===== src/rtl/alu_pkg.sv =====
// rtl/alu_pkg.sv - opcode, flag-index and legality helpers shared by the ALU and its issue stage
package alu_pkg;

  typedef enum logic [3:0] {
    OP_ADD = 4'b0000,
    OP_SUB = 4'b0001,
    OP_AND = 4'b0010,
    OP_OR  = 4'b0011,
    OP_XOR = 4'b0100,
    OP_NOT = 4'b0101,
    OP_SHL = 4'b0110,
    OP_SHR = 4'b0111,
    OP_SRA = 4'b1000,
    OP_ROL = 4'b1001,
    OP_ROR = 4'b1010,
    OP_EQ  = 4'b1011,
    OP_LT  = 4'b1100
  } alu_op_e;

  localparam logic [3:0] OP_LAST = 4'b1100;

  // Bit positions inside res_flags = {carry, ovf, neg, zero}
  localparam int FLAG_ZERO  = 0;
  localparam int FLAG_NEG   = 1;
  localparam int FLAG_OVF   = 2;
  localparam int FLAG_CARRY = 3;

  function automatic logic op_is_illegal(input logic [3:0] sel);
    return sel > OP_LAST;
  endfunction

endpackage


===== src/rtl/alu_issue_fifo.sv =====
// rtl/alu_issue_fifo.sv - synchronous command FIFO feeding the ALU issue stage
module alu_issue_fifo #(
  parameter int DEPTH  = 4,
  parameter int DATA_W = 20,
  localparam int AW    = $clog2(DEPTH),
  localparam int LW    = AW + 1
) (
  input  logic              clk,
  input  logic              rst_n,
  input  logic              push,
  input  logic [DATA_W-1:0] push_data,
  input  logic              pop,
  output logic [DATA_W-1:0] head,
  output logic              full,
  output logic              empty,
  output logic [LW-1:0]     level
);

  logic [DATA_W-1:0] mem_q [DEPTH];
  logic [AW-1:0]     wr_ptr_q, wr_ptr_d, rd_ptr_q, rd_ptr_d;
  logic [LW-1:0]     level_q, level_d;
  logic              do_push, do_pop;

  assign full  = (level_q == LW'(DEPTH));
  assign empty = (level_q == '0);
  assign level = level_q;
  assign head  = mem_q[rd_ptr_q];

  // Full blocks a push even when a pop frees a slot on the same edge
  assign do_push = push && !full;
  assign do_pop  = pop && !empty;

  always_comb begin
    wr_ptr_d = wr_ptr_q + AW'(do_push);
    rd_ptr_d = rd_ptr_q + AW'(do_pop);
    level_d  = level_q + LW'(do_push) - LW'(do_pop);
  end

  always_ff @(posedge clk or negedge rst_n) begin
    if (!rst_n) begin
      wr_ptr_q <= '0;
      rd_ptr_q <= '0;
      level_q  <= '0;
    end else begin
      wr_ptr_q <= wr_ptr_d;
      rd_ptr_q <= rd_ptr_d;
      level_q  <= level_d;
    end
  end

  always_ff @(posedge clk) begin
    if (do_push) mem_q[wr_ptr_q] <= push_data;
  end

endmodule


===== src/rtl/alu_issue_stage.sv =====
// rtl/alu_issue_stage.sv - command FIFO plus result register around the combinational ALU
// Optional sticky {carry, ovf} accumulator enabled by ALU_ISSUE_STICKY_EN.
module alu_issue_stage
  import alu_pkg::*;
#(
  parameter int WIDTH = 8,
  parameter int DEPTH = 4,
  localparam int LW   = $clog2(DEPTH) + 1
) (
  input  logic             clk,
  input  logic             rst_n,
  input  logic             cmd_valid,
  output logic             cmd_ready,
  input  logic [3:0]       cmd_sel,
  input  logic [WIDTH-1:0] cmd_a,
  input  logic [WIDTH-1:0] cmd_b,
  output logic [WIDTH-1:0] alu_a,
  output logic [WIDTH-1:0] alu_b,
  output logic [3:0]       alu_sel,
  input  logic [WIDTH-1:0] alu_out,
  input  logic             alu_carry,
  input  logic             alu_zero,
  input  logic             alu_ovf,
  input  logic             alu_neg,
  output logic             res_valid,
  input  logic             res_ready,
  output logic [WIDTH-1:0] res_data,
  output logic [3:0]       res_flags,
  output logic             res_illegal,
  output logic [LW-1:0]    fifo_level
`ifdef ALU_ISSUE_STICKY_EN
  ,
  input  logic             sticky_clr,
  output logic [1:0]       sticky_flags
`endif
);

  localparam int DATA_W = 4 + 2 * WIDTH;

  logic [DATA_W-1:0] fifo_head;
  logic              fifo_full, fifo_empty, push, pop;

  logic             res_valid_q, res_valid_d;
  logic [WIDTH-1:0] res_data_q, res_data_d;
  logic [3:0]       res_flags_q, res_flags_d;
  logic             res_illegal_q, res_illegal_d;

  alu_issue_fifo #(.DEPTH(DEPTH), .DATA_W(DATA_W)) u_fifo (
    .clk       (clk),
    .rst_n     (rst_n),
    .push      (push),
    .push_data ({cmd_sel, cmd_a, cmd_b}),
    .pop       (pop),
    .head      (fifo_head),
    .full      (fifo_full),
    .empty     (fifo_empty),
    .level     (fifo_level)
  );

  assign cmd_ready = !fifo_full;
  assign push      = cmd_valid && cmd_ready;
  assign pop       = !fifo_empty && (!res_valid_q || res_ready);

  // Idle ALU inputs are forced to zero so nothing stale toggles downstream
  assign {alu_sel, alu_a, alu_b} = fifo_empty ? '0 : fifo_head;

  always_comb begin
    res_valid_d   = res_valid_q;
    res_data_d    = res_data_q;
    res_flags_d   = res_flags_q;
    res_illegal_d = res_illegal_q;
    if (pop) begin
      res_valid_d             = 1'b1;
      res_data_d              = alu_out;
      res_flags_d[FLAG_CARRY] = alu_carry;
      res_flags_d[FLAG_OVF]   = alu_ovf;
      res_flags_d[FLAG_NEG]   = alu_neg;
      res_flags_d[FLAG_ZERO]  = alu_zero;
      res_illegal_d           = op_is_illegal(alu_sel);
    end else if (res_ready) begin
      res_valid_d = 1'b0;
    end
  end

  always_ff @(posedge clk or negedge rst_n) begin
    if (!rst_n) begin
      res_valid_q   <= 1'b0;
      res_data_q    <= '0;
      res_flags_q   <= '0;
      res_illegal_q <= 1'b0;
    end else begin
      res_valid_q   <= res_valid_d;
      res_data_q    <= res_data_d;
      res_flags_q   <= res_flags_d;
      res_illegal_q <= res_illegal_d;
    end
  end

  assign res_valid   = res_valid_q;
  assign res_data    = res_data_q;
  assign res_flags   = res_flags_q;
  assign res_illegal = res_illegal_q;

`ifdef ALU_ISSUE_STICKY_EN
  logic [1:0] sticky_q, sticky_d;

  // A clear on the same edge as a capture discards that capture's flags
  always_comb begin
    sticky_d = sticky_q;
    if (sticky_clr) sticky_d = '0;
    else if (pop)   sticky_d = sticky_q | {alu_carry, alu_ovf};
  end

  always_ff @(posedge clk or negedge rst_n) begin
    if (!rst_n) sticky_q <= '0;
    else        sticky_q <= sticky_d;
  end

  assign sticky_flags = sticky_q;
`endif

endmodule


===== config.mk =====
export PLATFORM = ihp-sg13g2
export DESIGN_NAME = alu_issue_stage
export DESIGN_NICKNAME = d
export VERILOG_FILES = /design/src/rtl/alu_pkg.sv /design/src/rtl/alu_issue_fifo.sv /design/src/rtl/alu_issue_stage.sv
export SDC_FILE = /design/constraint.sdc
export NUM_CORES = 1
export LEC_CHECK = 0
export ABC_CLOCK_PERIOD_IN_PS = 2000
export BUFFER_PORTS_ARGS = -buffer_cell sg13g2_buf_2
export CELL_PAD_IN_SITES_DETAIL_PLACEMENT = 0
export CELL_PAD_IN_SITES_GLOBAL_PLACEMENT = 1
export CORE_MARGIN = 17
export CORE_UTILIZATION = 44
export DETAILED_ROUTE_END_ITERATION = 6
export PLACE_DENSITY = 0.85
export SETUP_SLACK_MARGIN = 0.4
export SYNTH_ARGS = -nofsm -noshare
export SYNTH_HDL_FRONTEND = slang
export SYNTH_HIERARCHICAL = 1
export SYNTH_SLANG_ARGS = --single-unit

===== constraint.sdc =====
create_clock -name clk -period 2 [get_ports clk]
set_clock_uncertainty 0.2 [all_clocks]
set_input_delay 0.1 -clock clk [delete_from_list [all_inputs] [get_ports clk]]
set_output_delay 0.1 -clock clk [all_outputs]
set_load 0.02 [all_outputs]

==> results of run 1 <==
-- kinds of logic (layout without fill, tap and decap cells) --
logic type / count (synthesis) / count (layout) / synth area share [%]
XOR/XNOR: 5 / 5 / 0.8728
buffers and inverters: 22 / 180 / 3.622
multiplexers: 113 / 113 / 29.46
AO/OA/AOI/OAI: 6 / 6 / 0.6546
other: 1 / 80 / 0.08728
AND/OR/NAND/NOR: 49 / 49 / 5.804
flip-flops: 101 / 101 / 59.50
-- Yosys cell counts (3+ instances only) --
library cell    n
o21ai_1         4
xnor2_1         3
nor2b_1        22
nor2_1          4
nor3_1          4
inv_1           5
buf_8           9
dfrbpq_1      101
buf_1           6
mux4_1         20
mux2_1         93
-- tightest hold or removal path, cell delays in order (launching register included) --
cell      delay, ps
dfrbpq_1        180
inv_1            40
o21ai_1          60
-- stage by stage --
step	hold slack (ps)	utilization, %	instance area [um^2]
after global routing	101.5	59.64	10790
after detailed placement	89.28	52.66	9531
after floorplan	-2.992	-	8900
after CTS	96.25	59.27	10730
final	113.7	59.64	10790
after global placement	88.36	52.66	9531
-- how the worst max path moves through the flow --
| stage | startpoint | endpoint | depth (start not counted) |
|---|---|---|---|
| global route | u_fifo/level[2]$_DFF_PN0_ | u_fifo/level[0]$_DFF_PN0_ | 10 |
| detailed placement | u_fifo/level[0]$_DFF_PN0_ | u_fifo/mem_q[3][16]$_DFFE_PP_ | 8 |
| global placement | u_fifo/level[0]$_DFF_PN0_ | u_fifo/mem_q[3][10]$_DFFE_PP_ | 8 |
| finish | u_fifo/level[1]$_DFF_PN0_ | u_fifo/level[0]$_DFF_PN0_ | 10 |
| CTS | u_fifo/rd_ptr_q[1]$_DFF_PN0_ | alu_sel[3] | 4 |
| floorplan | u_fifo/level[1]$_DFF_PN0_ | u_fifo/mem_q[2][0]$_DFFE_PP_ | 7 |
-- metal layers --
metal,vias up,GRT usage (%),wire [um]
Metal4,3,0.06156,141
Metal2,1274,16.57,7790
Metal3,33,10.92,6436
Metal1,1559,-,-
Metal5,-,0,13
-- area by class of cell --
| class | instances | area share [%] |
|---|---|---|
| inverter | 5 | 0.2521 |
| clock buffer | 17 | 3.631 |
| timing repair buffer | 147 | 15.83 |
| tie | 80 | 5.379 |
| clock inverter | 11 | 0.5547 |
| multi-input combinational | 173 | 28.48 |
| sequential | 101 | 45.87 |
-- where the power goes --
group | internal (mW) | switching (mW)
Sequential | 4.14 | 0.368
Combinational | 1.97 | 1.35
Clock | 0.620 | 0.504
-- state kept, by name (all words and copies together), names as in the netlist --
name	cells
u_fifo/wr_ptr_q	2
u_fifo/rd_ptr_q	2
res_valid	1
res_data	8
u_fifo/mem_q	80
res_flags	4
u_fifo/level	3
res_illegal	1
-- repair_timing --
item / in CTS / in global routing
setup endpoints to repair: 98 / 37
setup buffers: 11 / 1
cloned: 0 / 0
hold buffers: 35 / 0
endpoints found under the hold margin: 112 / 0
pin swaps: 5 / 1
gates resized for setup: 15 / 10
-- cell usage in the layout (no fill, tap or decap), types with 9 or more instances in the layout --
master         count
buf_1             13
buf_2             84
buf_4              9
buf_8             23
dfrbpq_1          99
dlygate4sd3_1     35
inv_1             16
mux2_1            93
mux4_1            20
nor2b_1           21
tiehi             80
==> run metrics, run 1 <==
status=finished, violations left; failing checks=fanout limit; total power=8.953 mW; Initial DRT Pass Iterations=4; Final TNS setup=0 ps; Crit-path slowest cell=dfrbpq_1; Req. time, crit path=2010 ps; Final nets=561; share of cells above drive strength 1=23.97%; Final period util=76.62%; CTS sink count=101; Final min period=1532 ps; CP startpoint kind=register; die area=29,400 um^2; Final Hold Fails=0; first-pass GRT wire length=22.23 mm; largest net degree at the start of global routing=17; via count=2,869; sequential-to-total area share from yosys stat=59.50%; Yosys top cell by area=dfrbpq_1; WL final=14.38 mm; io pins=74; core area=18,100 um^2; worst vdd ir=7.720 mV; HP Start=res_illegal$_DFFE_PN0P_; final setup fails=0; CP cell instances=buf_4 > nor3_2 > buf_1 > nor2b_2 > buf_2 > buf_1 > nand3_1 > o21ai_1 > or3_1 > o21ai_1; FF/Latch Area=4952 um^2; CTS buffer count=17; Reg2Reg Depth=10; Crit path max-delay family=buffers and inverters; initial core utilization=45.94%; Max-Cap Viols=0; H-tree depth=4; post-DR vias/cell=5.373; fill count=883; initial antenna violation count=0; tapcell count=0; Port Buffers=73; syn_area_per_cell=28.00 um^2; unrepaired setup endpoints after global routing=true; deepest clock path buffer count=2; max-fanout violation count=1; Clock Root Buffer=buf_4; Iteration-0 DRC Markers=125; # diodes=0; Pwr Density=829.4 nW/um^2; gr usage total=6.735%; Antenna Violating Nets Remaining=0; CP arrival=1550 ps; post-synth top area share=59.50%; FF-to-FF Start=u_fifo/level[1]$_DFF_PN0_; DRC Markers=0; routability cong.=0.4804; Synth area leaders=dfrbpq_1, mux2_1, mux4_1; PnR worst setup slack=467.7 ps; Placement Rows=35; Fmax=652.6 MHz; Worst Tran Pin Value=288.6 ps; crit-path max FO=8; synthesized instance count=297; hold-critical path depth=2; TritonCTS clock tree=built; Setup crit end kind=register; WP buf/inv=4; worst hold endpoint=res_illegal$_DFFE_PN0P_; wire per inst=26.93 um; crit-path max cell delay=200 ps; synth warn=4; area grow syn2layout=29.81%; Clock Latency Late Sink=340 ps; worst reg2reg endpoint=u_fifo/level[0]$_DFF_PN0_; Pleak=541.7 nW; Congestion Overflow GR=0; area of the mapped netlist=8315 um^2; Top FF cell, synth=dfrbpq_1; Die H=171.5 um; kind of critical path=register to register; Reg clk slew, reported paths=40 ps; Placed Cells=459; Setup WS pre-CTS=233.8 ps; Synth Register Bits=101; multi-input logic area=3074 um^2; Die Width=171.5 um; Slew Viols, Final=0; DP HPWL=10.53 mm; Synth cell types=30; Final Instance Count excl. Fillers=534; Hold Path Class=register to register; max_slew headroom=88.49%; flop2flop setup slack=470 ps; vias in the first global route=3,237
Note: power is estimated with default switching activity, not from simulation.
==> inputs of run 2 (changes only) <==
--- a/config.mk
+++ b/config.mk
@@ -5,7 +5,7 @@
 export SDC_FILE = /design/constraint.sdc
 export NUM_CORES = 1
 export LEC_CHECK = 0
-export ABC_CLOCK_PERIOD_IN_PS = 2000
+export ABC_CLOCK_PERIOD_IN_PS = 1600
 export BUFFER_PORTS_ARGS = -buffer_cell sg13g2_buf_2
 export CELL_PAD_IN_SITES_DETAIL_PLACEMENT = 0
 export CELL_PAD_IN_SITES_GLOBAL_PLACEMENT = 1
==> constraint.sdc (replaced) <==
create_clock -name clk -period 1.6 [get_ports clk]
set_clock_uncertainty 0.2 [all_clocks]
set_input_delay 0.08 -clock clk [delete_from_list [all_inputs] [get_ports clk]]
set_output_delay 0.08 -clock clk [all_outputs]
set_load 0.02 [all_outputs]
==> run metrics, run 2 (same netlist as run 1, synthesis figures left out) <==
fill count=822 (-6.9%); DP HPWL=10.34 mm (-1.8%); Final Instance Count excl. Fillers=570 (+6.7%); Reg clk slew, reported paths=40 ps (about the same); Pwr Density=1070 nW/um^2 (+29%); commonest non-fill, non-tap cell in the layout=dfrbpq_1; Die H=171.5 um (unchanged); largest net degree at the start of global routing=17 (unchanged); Global Route Metal4 Usage=0.07695% (+0.015 points); dpl cell area=9671 um^2 (+1.5%); worst vdd ir=9.860 mV (+28%); post-DR vias/cell=5.312 (-1.1%); minimum hold slack=-65.62 ps (-179.3 ps); gr usage total=7.138% (+0.40 points); PnR worst setup slack=119.9 ps (-347.8 ps); Initial DRT Pass Iterations=4 (unchanged); hold_buf cts=34 (-2.9%); WP buf/inv=4 (unchanged); H-tree depth=4 (unchanged); max-fanout violation count=1 (unchanged); WL final=15.19 mm (+5.6%); Max-Cap Viols=0 (unchanged); # diodes=0 (unchanged); io pins=74 (unchanged); Final nets=593 (+5.7%); wire per inst=26.66 um (-1.0%); CTS sink count=101 (unchanged); final setup fails=0 (unchanged); Clock Root Buffer=buf_4; commonest non-fill, non-tap cells in the layout=dfrbpq_1, mux2_1, tiehi, buf_2, buf_8; core area=18,100 um^2 (unchanged); failing checks=hold timing, fanout limit; via count=3,028 (+5.5%); Biggest register=u_fifo/mem_q; Worst Tran Pin Value=252.0 ps (-36.67 ps); die area=29,400 um^2 (unchanged); Hold Path Class=input port to register; Crit path max-delay family=simple AND/OR/NAND/NOR gates; crit-path max FO=8 (unchanged); GRT Metal2 Usage=18.54% (+2.0 points); Fmax=675.6 MHz (+3.5%); deepest clock path buffer count=2 (unchanged); CTS buffer count=17 (unchanged); first-pass GRT wire length=23.59 mm (+6.2%); final instance area=11,810 um^2 (+9.4%); Final Hold Fails=2 (+2); max reg flops=80 (unchanged); Req. time, crit path=1610 ps (-400 ps); status=finished, violations left; vias in the first global route=3,442 (+6.3%); initial antenna violation count=0 (unchanged); CP cell instances=buf_8 > nor2_2 > and2_2 > buf_2 > buf_8 > or4_2 > buf_8 > mux2_1; Setup WS pre-CTS=112.6 ps (-121.2 ps); GRT Metal3 Usage=10.80% (-0.12 points); Placement Rows=35 (unchanged); Pleak=506.3 nW (-6.5%); unrepaired setup endpoints after global routing=true; Crit-path slowest cell=or4_2; crit-path max cell delay=300 ps (+100 ps); initial core utilization=45.94% (unchanged); CP arrival=1490 ps (-60 ps); Critical Path Most Common Cell=buf_8; kind of critical path=register to register; total power=12.64 mW (+41%); CP startpoint kind=register; routability cong.=0.4817 (+0.27%); area grow syn2layout=42.07%; Die Width=171.5 um (unchanged); Antenna Violating Nets Remaining=0 (unchanged); Final TNS setup=0 ps (unchanged); busiest grt layer=Metal2; Congestion Overflow GR=0 (unchanged); Setup crit end kind=register; Slew Viols, Final=0 (unchanged); share of cells above drive strength 1=30.00% (+6.0 points); tapcell count=0 (unchanged); TritonCTS clock tree=built; Final min period=1480 ps (-52.20 ps); Clock Latency Late Sink=330 ps (about the same); Placed Cells=464 (+1.1%); fin util=65.27% (+5.6 points); DRC Markers=0 (unchanged); Final period util=92.51% (+16 points); Iteration-0 DRC Markers=143 (+14%); max_slew headroom=89.95% (+1.5 points); Port Buffers=73 (unchanged)
-- run 2: cell count changes in the layout (fill, tap and decap cells not counted), moves of 6 or more --
cell and delta:
buf_8 +39, buf_1 +20, buf_2 -19, nor2b_1 -16, nor2b_2 +16, buf_4 -6
-- run 2: where the power goes --
group	switching [mW]	internal, mW	total (mW)
sequential	0.493	5.18	5.67
combinational	1.96	3.57	5.53
clock	0.636	0.803	1.44
total	3.09	9.55	12.6
-- run 2: worst paths after layout --
kind	start	endpoint	cells after the start	slack, ps
max	u_fifo/level[0]$_DFF_PN0_	u_fifo/mem_q[0][12]$_DFFE_PP_	8	120
min	cmd_valid	u_fifo/wr_ptr_q[1]$_DFF_PN0_	6	-70
max reg2reg	u_fifo/level[0]$_DFF_PN0_	u_fifo/mem_q[0][12]$_DFFE_PP_	8	120
min reg2reg	res_illegal$_DFFE_PN0P_	res_illegal$_DFFE_PN0P_	2	100
max in group asynchronous	rst_n	u_fifo/wr_ptr_q[1]$_DFF_PN0_	3	740
min in group asynchronous	rst_n	res_data[3]$_DFFE_PN0P_	2	130
-- run 2: worst reg2reg max path, delay by kind of cell (launching register included) --
family / cells / stage delay [ps]
buffers and inverters: 4 / 380
flip-flops: 1 / 210
multiplexers: 1 / 150
AND/OR/NAND/NOR: 3 / 420
-- run 2: repair_timing --
item / CTS / global route
endpoints found under the setup margin: 116 / 122
setup buffers: 34 / 6
pin swaps: 10 / 8
gates resized for setup: 74 / 32
hold endpoints to repair: 102 / 2
-- run 2: metal layers --
metal | wire, um | vias up | part of all wire (%)
Metal1 | - | 1632 | -
Metal2 | 8734 | 1362 | 57
Metal3 | 6214 | 32 | 41
Metal4 | 232 | 2 | 1.5
Metal5 | 13 | - | 0.086
-- run 2: layout make-up --
class	count	area [um^2]	share of cell area, %
Timing Repair Buffer	179	2605	22.05
Inverter	5	30.84	0.2611
Clock inverter	11	59.88	0.5068
Sequential cell	101	4957	41.96
Clock buffer	21	420.9	3.563
Tie cell	80	580.6	4.915
Multi-Input combinational cell	173	3159	26.74
==> inputs of run 3 (changes only) <==
--- a/config.mk
+++ b/config.mk
@@ -10,9 +10,9 @@
 export CELL_PAD_IN_SITES_DETAIL_PLACEMENT = 0
 export CELL_PAD_IN_SITES_GLOBAL_PLACEMENT = 1
 export CORE_MARGIN = 17
-export CORE_UTILIZATION = 44
+export CORE_UTILIZATION = 49
 export DETAILED_ROUTE_END_ITERATION = 6
-export PLACE_DENSITY = 0.85
+export PLACE_DENSITY = 0.92
 export SETUP_SLACK_MARGIN = 0.4
 export SYNTH_ARGS = -nofsm -noshare
 export SYNTH_HDL_FRONTEND = slang
==> run metrics, run 3 (same netlist as run 1, synthesis figures left out) <==
status=finished, violations left; failing checks=fanout limit; gr usage total=8.011% (+0.87 points); Clock Root Buffer=buf_4; H-tree depth=4 (unchanged); commonest non-fill, non-tap cell in the layout=dfrbpq_1; crit-path max FO=7 (-1); Congestion Overflow GR=0 (unchanged); TritonCTS clock tree=built; Die H=164.3 um (-4.2%); Final nets=596 (+0.51%); die area=26,980 um^2 (-8.2%); Final TNS setup=0 ps (unchanged); area grow syn2layout=39.14%; max_slew headroom=89.94% (about the same); Worst Tran Pin Value=252.3 ps (+0.3371 ps); Hold Path Class=input port to register; fin util=71.57% (+6.3 points); core area=16,170 um^2 (-11%); Die Width=164.3 um (-4.2%); commonest non-fill, non-tap cells in the layout=dfrbpq_1, mux2_1, buf_2, tiehi, buf_8; post-DR vias/cell=5.391 (+1.5%); Final min period=1437 ps (-43.26 ps); Pwr Density=1063 nW/um^2 (-0.68%); CTS buffer count=17 (unchanged); Biggest register=u_fifo/mem_q; wire per inst=27.47 um (+3.1%); Antenna Violating Nets Remaining=0 (unchanged); Reg clk slew, reported paths=40 ps (about the same); DP HPWL=10.69 mm (+3.4%); max reg flops=80 (unchanged); initial core utilization=51.44% (+5.5 points); Placed Cells=460 (-0.86%); tapcell count=0 (unchanged); Slew Viols, Final=0 (unchanged); final setup fails=0 (unchanged); Clock Latency Late Sink=340 ps (about the same); worst hold endpoint=res_flags[0]$_DFFE_PN0P_; Iteration-0 DRC Markers=137 (-4.2%); # diodes=0 (unchanged); vias in the first global route=3,429 (-0.38%); routability cong.=0.4971 (+3.2%); total power=12.29 mW (-2.7%); worst reg2reg endpoint=u_fifo/level[2]$_DFF_PN0_; first-pass GRT wire length=24.10 mm (+2.1%); WL final=15.74 mm (+3.6%); Port Buffers=73 (unchanged); worst vdd ir=8.840 mV (-10%); kind of critical path=register to output port; Final Hold Fails=0 (-2); DRC Markers=0 (unchanged); io pins=74 (unchanged); via count=3,089 (+2.0%); FF-to-FF Start=u_fifo/level[0]$_DFF_PN0_; Final Instance Count excl. Fillers=573 (+0.53%); CP arrival=1160 ps (-330 ps); CTS sink count=101 (unchanged); Fmax=696.0 MHz (+3.0%); largest net degree at the start of global routing=17 (unchanged); CP startpoint kind=register; Pleak=400.1 nW (-21%); Initial DRT Pass Iterations=4 (unchanged); Reg2Reg Depth=12 (+4); Placement Rows=33 (-5.7%); HP Start=alu_zero; Max-Cap Viols=0 (unchanged); deepest clock path buffer count=2 (unchanged); Setup crit end kind=output port; unrepaired setup endpoints after global routing=true; Req. time, crit path=1320 ps (-290 ps); flop2flop setup slack=160 ps (+40 ps); max-fanout violation count=1 (unchanged); minimum hold slack=99.27 ps (+164.9 ps); Final period util=89.81% (-2.7 points); initial antenna violation count=0 (unchanged); fill count=642 (-22%); hold-critical path depth=3 (-3); share of cells above drive strength 1=29.14% (-0.86 points)
[run 3: cell count changes in the layout (fill, tap and decap cells not counted), sizes merged]
cell / before / now
buf: 166 / 169
[run 3: timing repair]
item,CTS,global route
hold endpoints to repair,99,0
setup buffers,32,15
hold buffers,34,0
resized for setup,63,25
setup endpoints to repair,110,115
pin swaps,11,6
[run 3: stage by stage]
| stage | cell area [um^2] | worst slack [ps] |
|---|---|---|
| 2_1_floorplan | 8976 | 206.1 |
| 3_3_place_gp | 9587 | 129.8 |
| 3_5_place_dp | 9587 | 58.61 |
| 4_1_cts | 11300 | 117.6 |
| 5_1_grt | 11570 | 64.44 |
| 6_report | 11570 | 163.1 |
[run 3: area by class of cell]
type,instances,area [um^2],area share [%]
multi-input cells,173,3133,27.08
inverters,5,34.47,0.2979
clock buffers,21,420.9,3.638
clock inverters,11,59.88,0.5175
tie cells,80,580.6,5.018
repair buffers,182,2384,20.61
flip-flops and latches,101,4957,42.84
[run 3: worst max-delay path by stage]
stage / slack, ps / end / depth (start not counted) / startpoint
floorplan: 210 / u_fifo/mem_q[0][0]$_DFFE_PP_ / 7 / u_fifo/level[1]$_DFF_PN0_
global placement: 130 / u_fifo/mem_q[2][12]$_DFFE_PP_ / 7 / u_fifo/level[0]$_DFF_PN0_
detailed placement: 60 / u_fifo/mem_q[2][6]$_DFFE_PP_ / 7 / u_fifo/level[0]$_DFF_PN0_
CTS: 120 / alu_sel[1] / 4 / u_fifo/rd_ptr_q[0]$_DFF_PN0_
global route: 60 / u_fifo/mem_q[2][6]$_DFFE_PP_ / 9 / u_fifo/level[1]$_DFF_PN0_
finish: 160 / alu_sel[2] / 4 / u_fifo/rd_ptr_q[0]$_DFF_PN0_
[run 3: critical path, stage by stage, from the launching register on]
cell,delay (ps)
dfrbpq_2,270
buf_8,140
mux4_1,240
nor2b_2,100
buf_8,80
[run 3: power by group]
part | internal [mW] | switching (mW) | total, mW
registers | 5.18 | 0.523 | 5.70
logic | 3.26 | 1.91 | 5.16
clock network | 0.803 | 0.629 | 1.43
total | 9.24 | 3.06 | 12.3
[run 3: per-layer routing]
layer | vias to the layer above | GRT usage [%] | wire length (um)
Metal2 | 1427 | 19.60 | 8743
Metal1 | 1643 | - | -
Metal5 | - | 0 | 0
Metal4 | 0 | 0 | 96
Metal3 | 19 | 13.12 | 6903
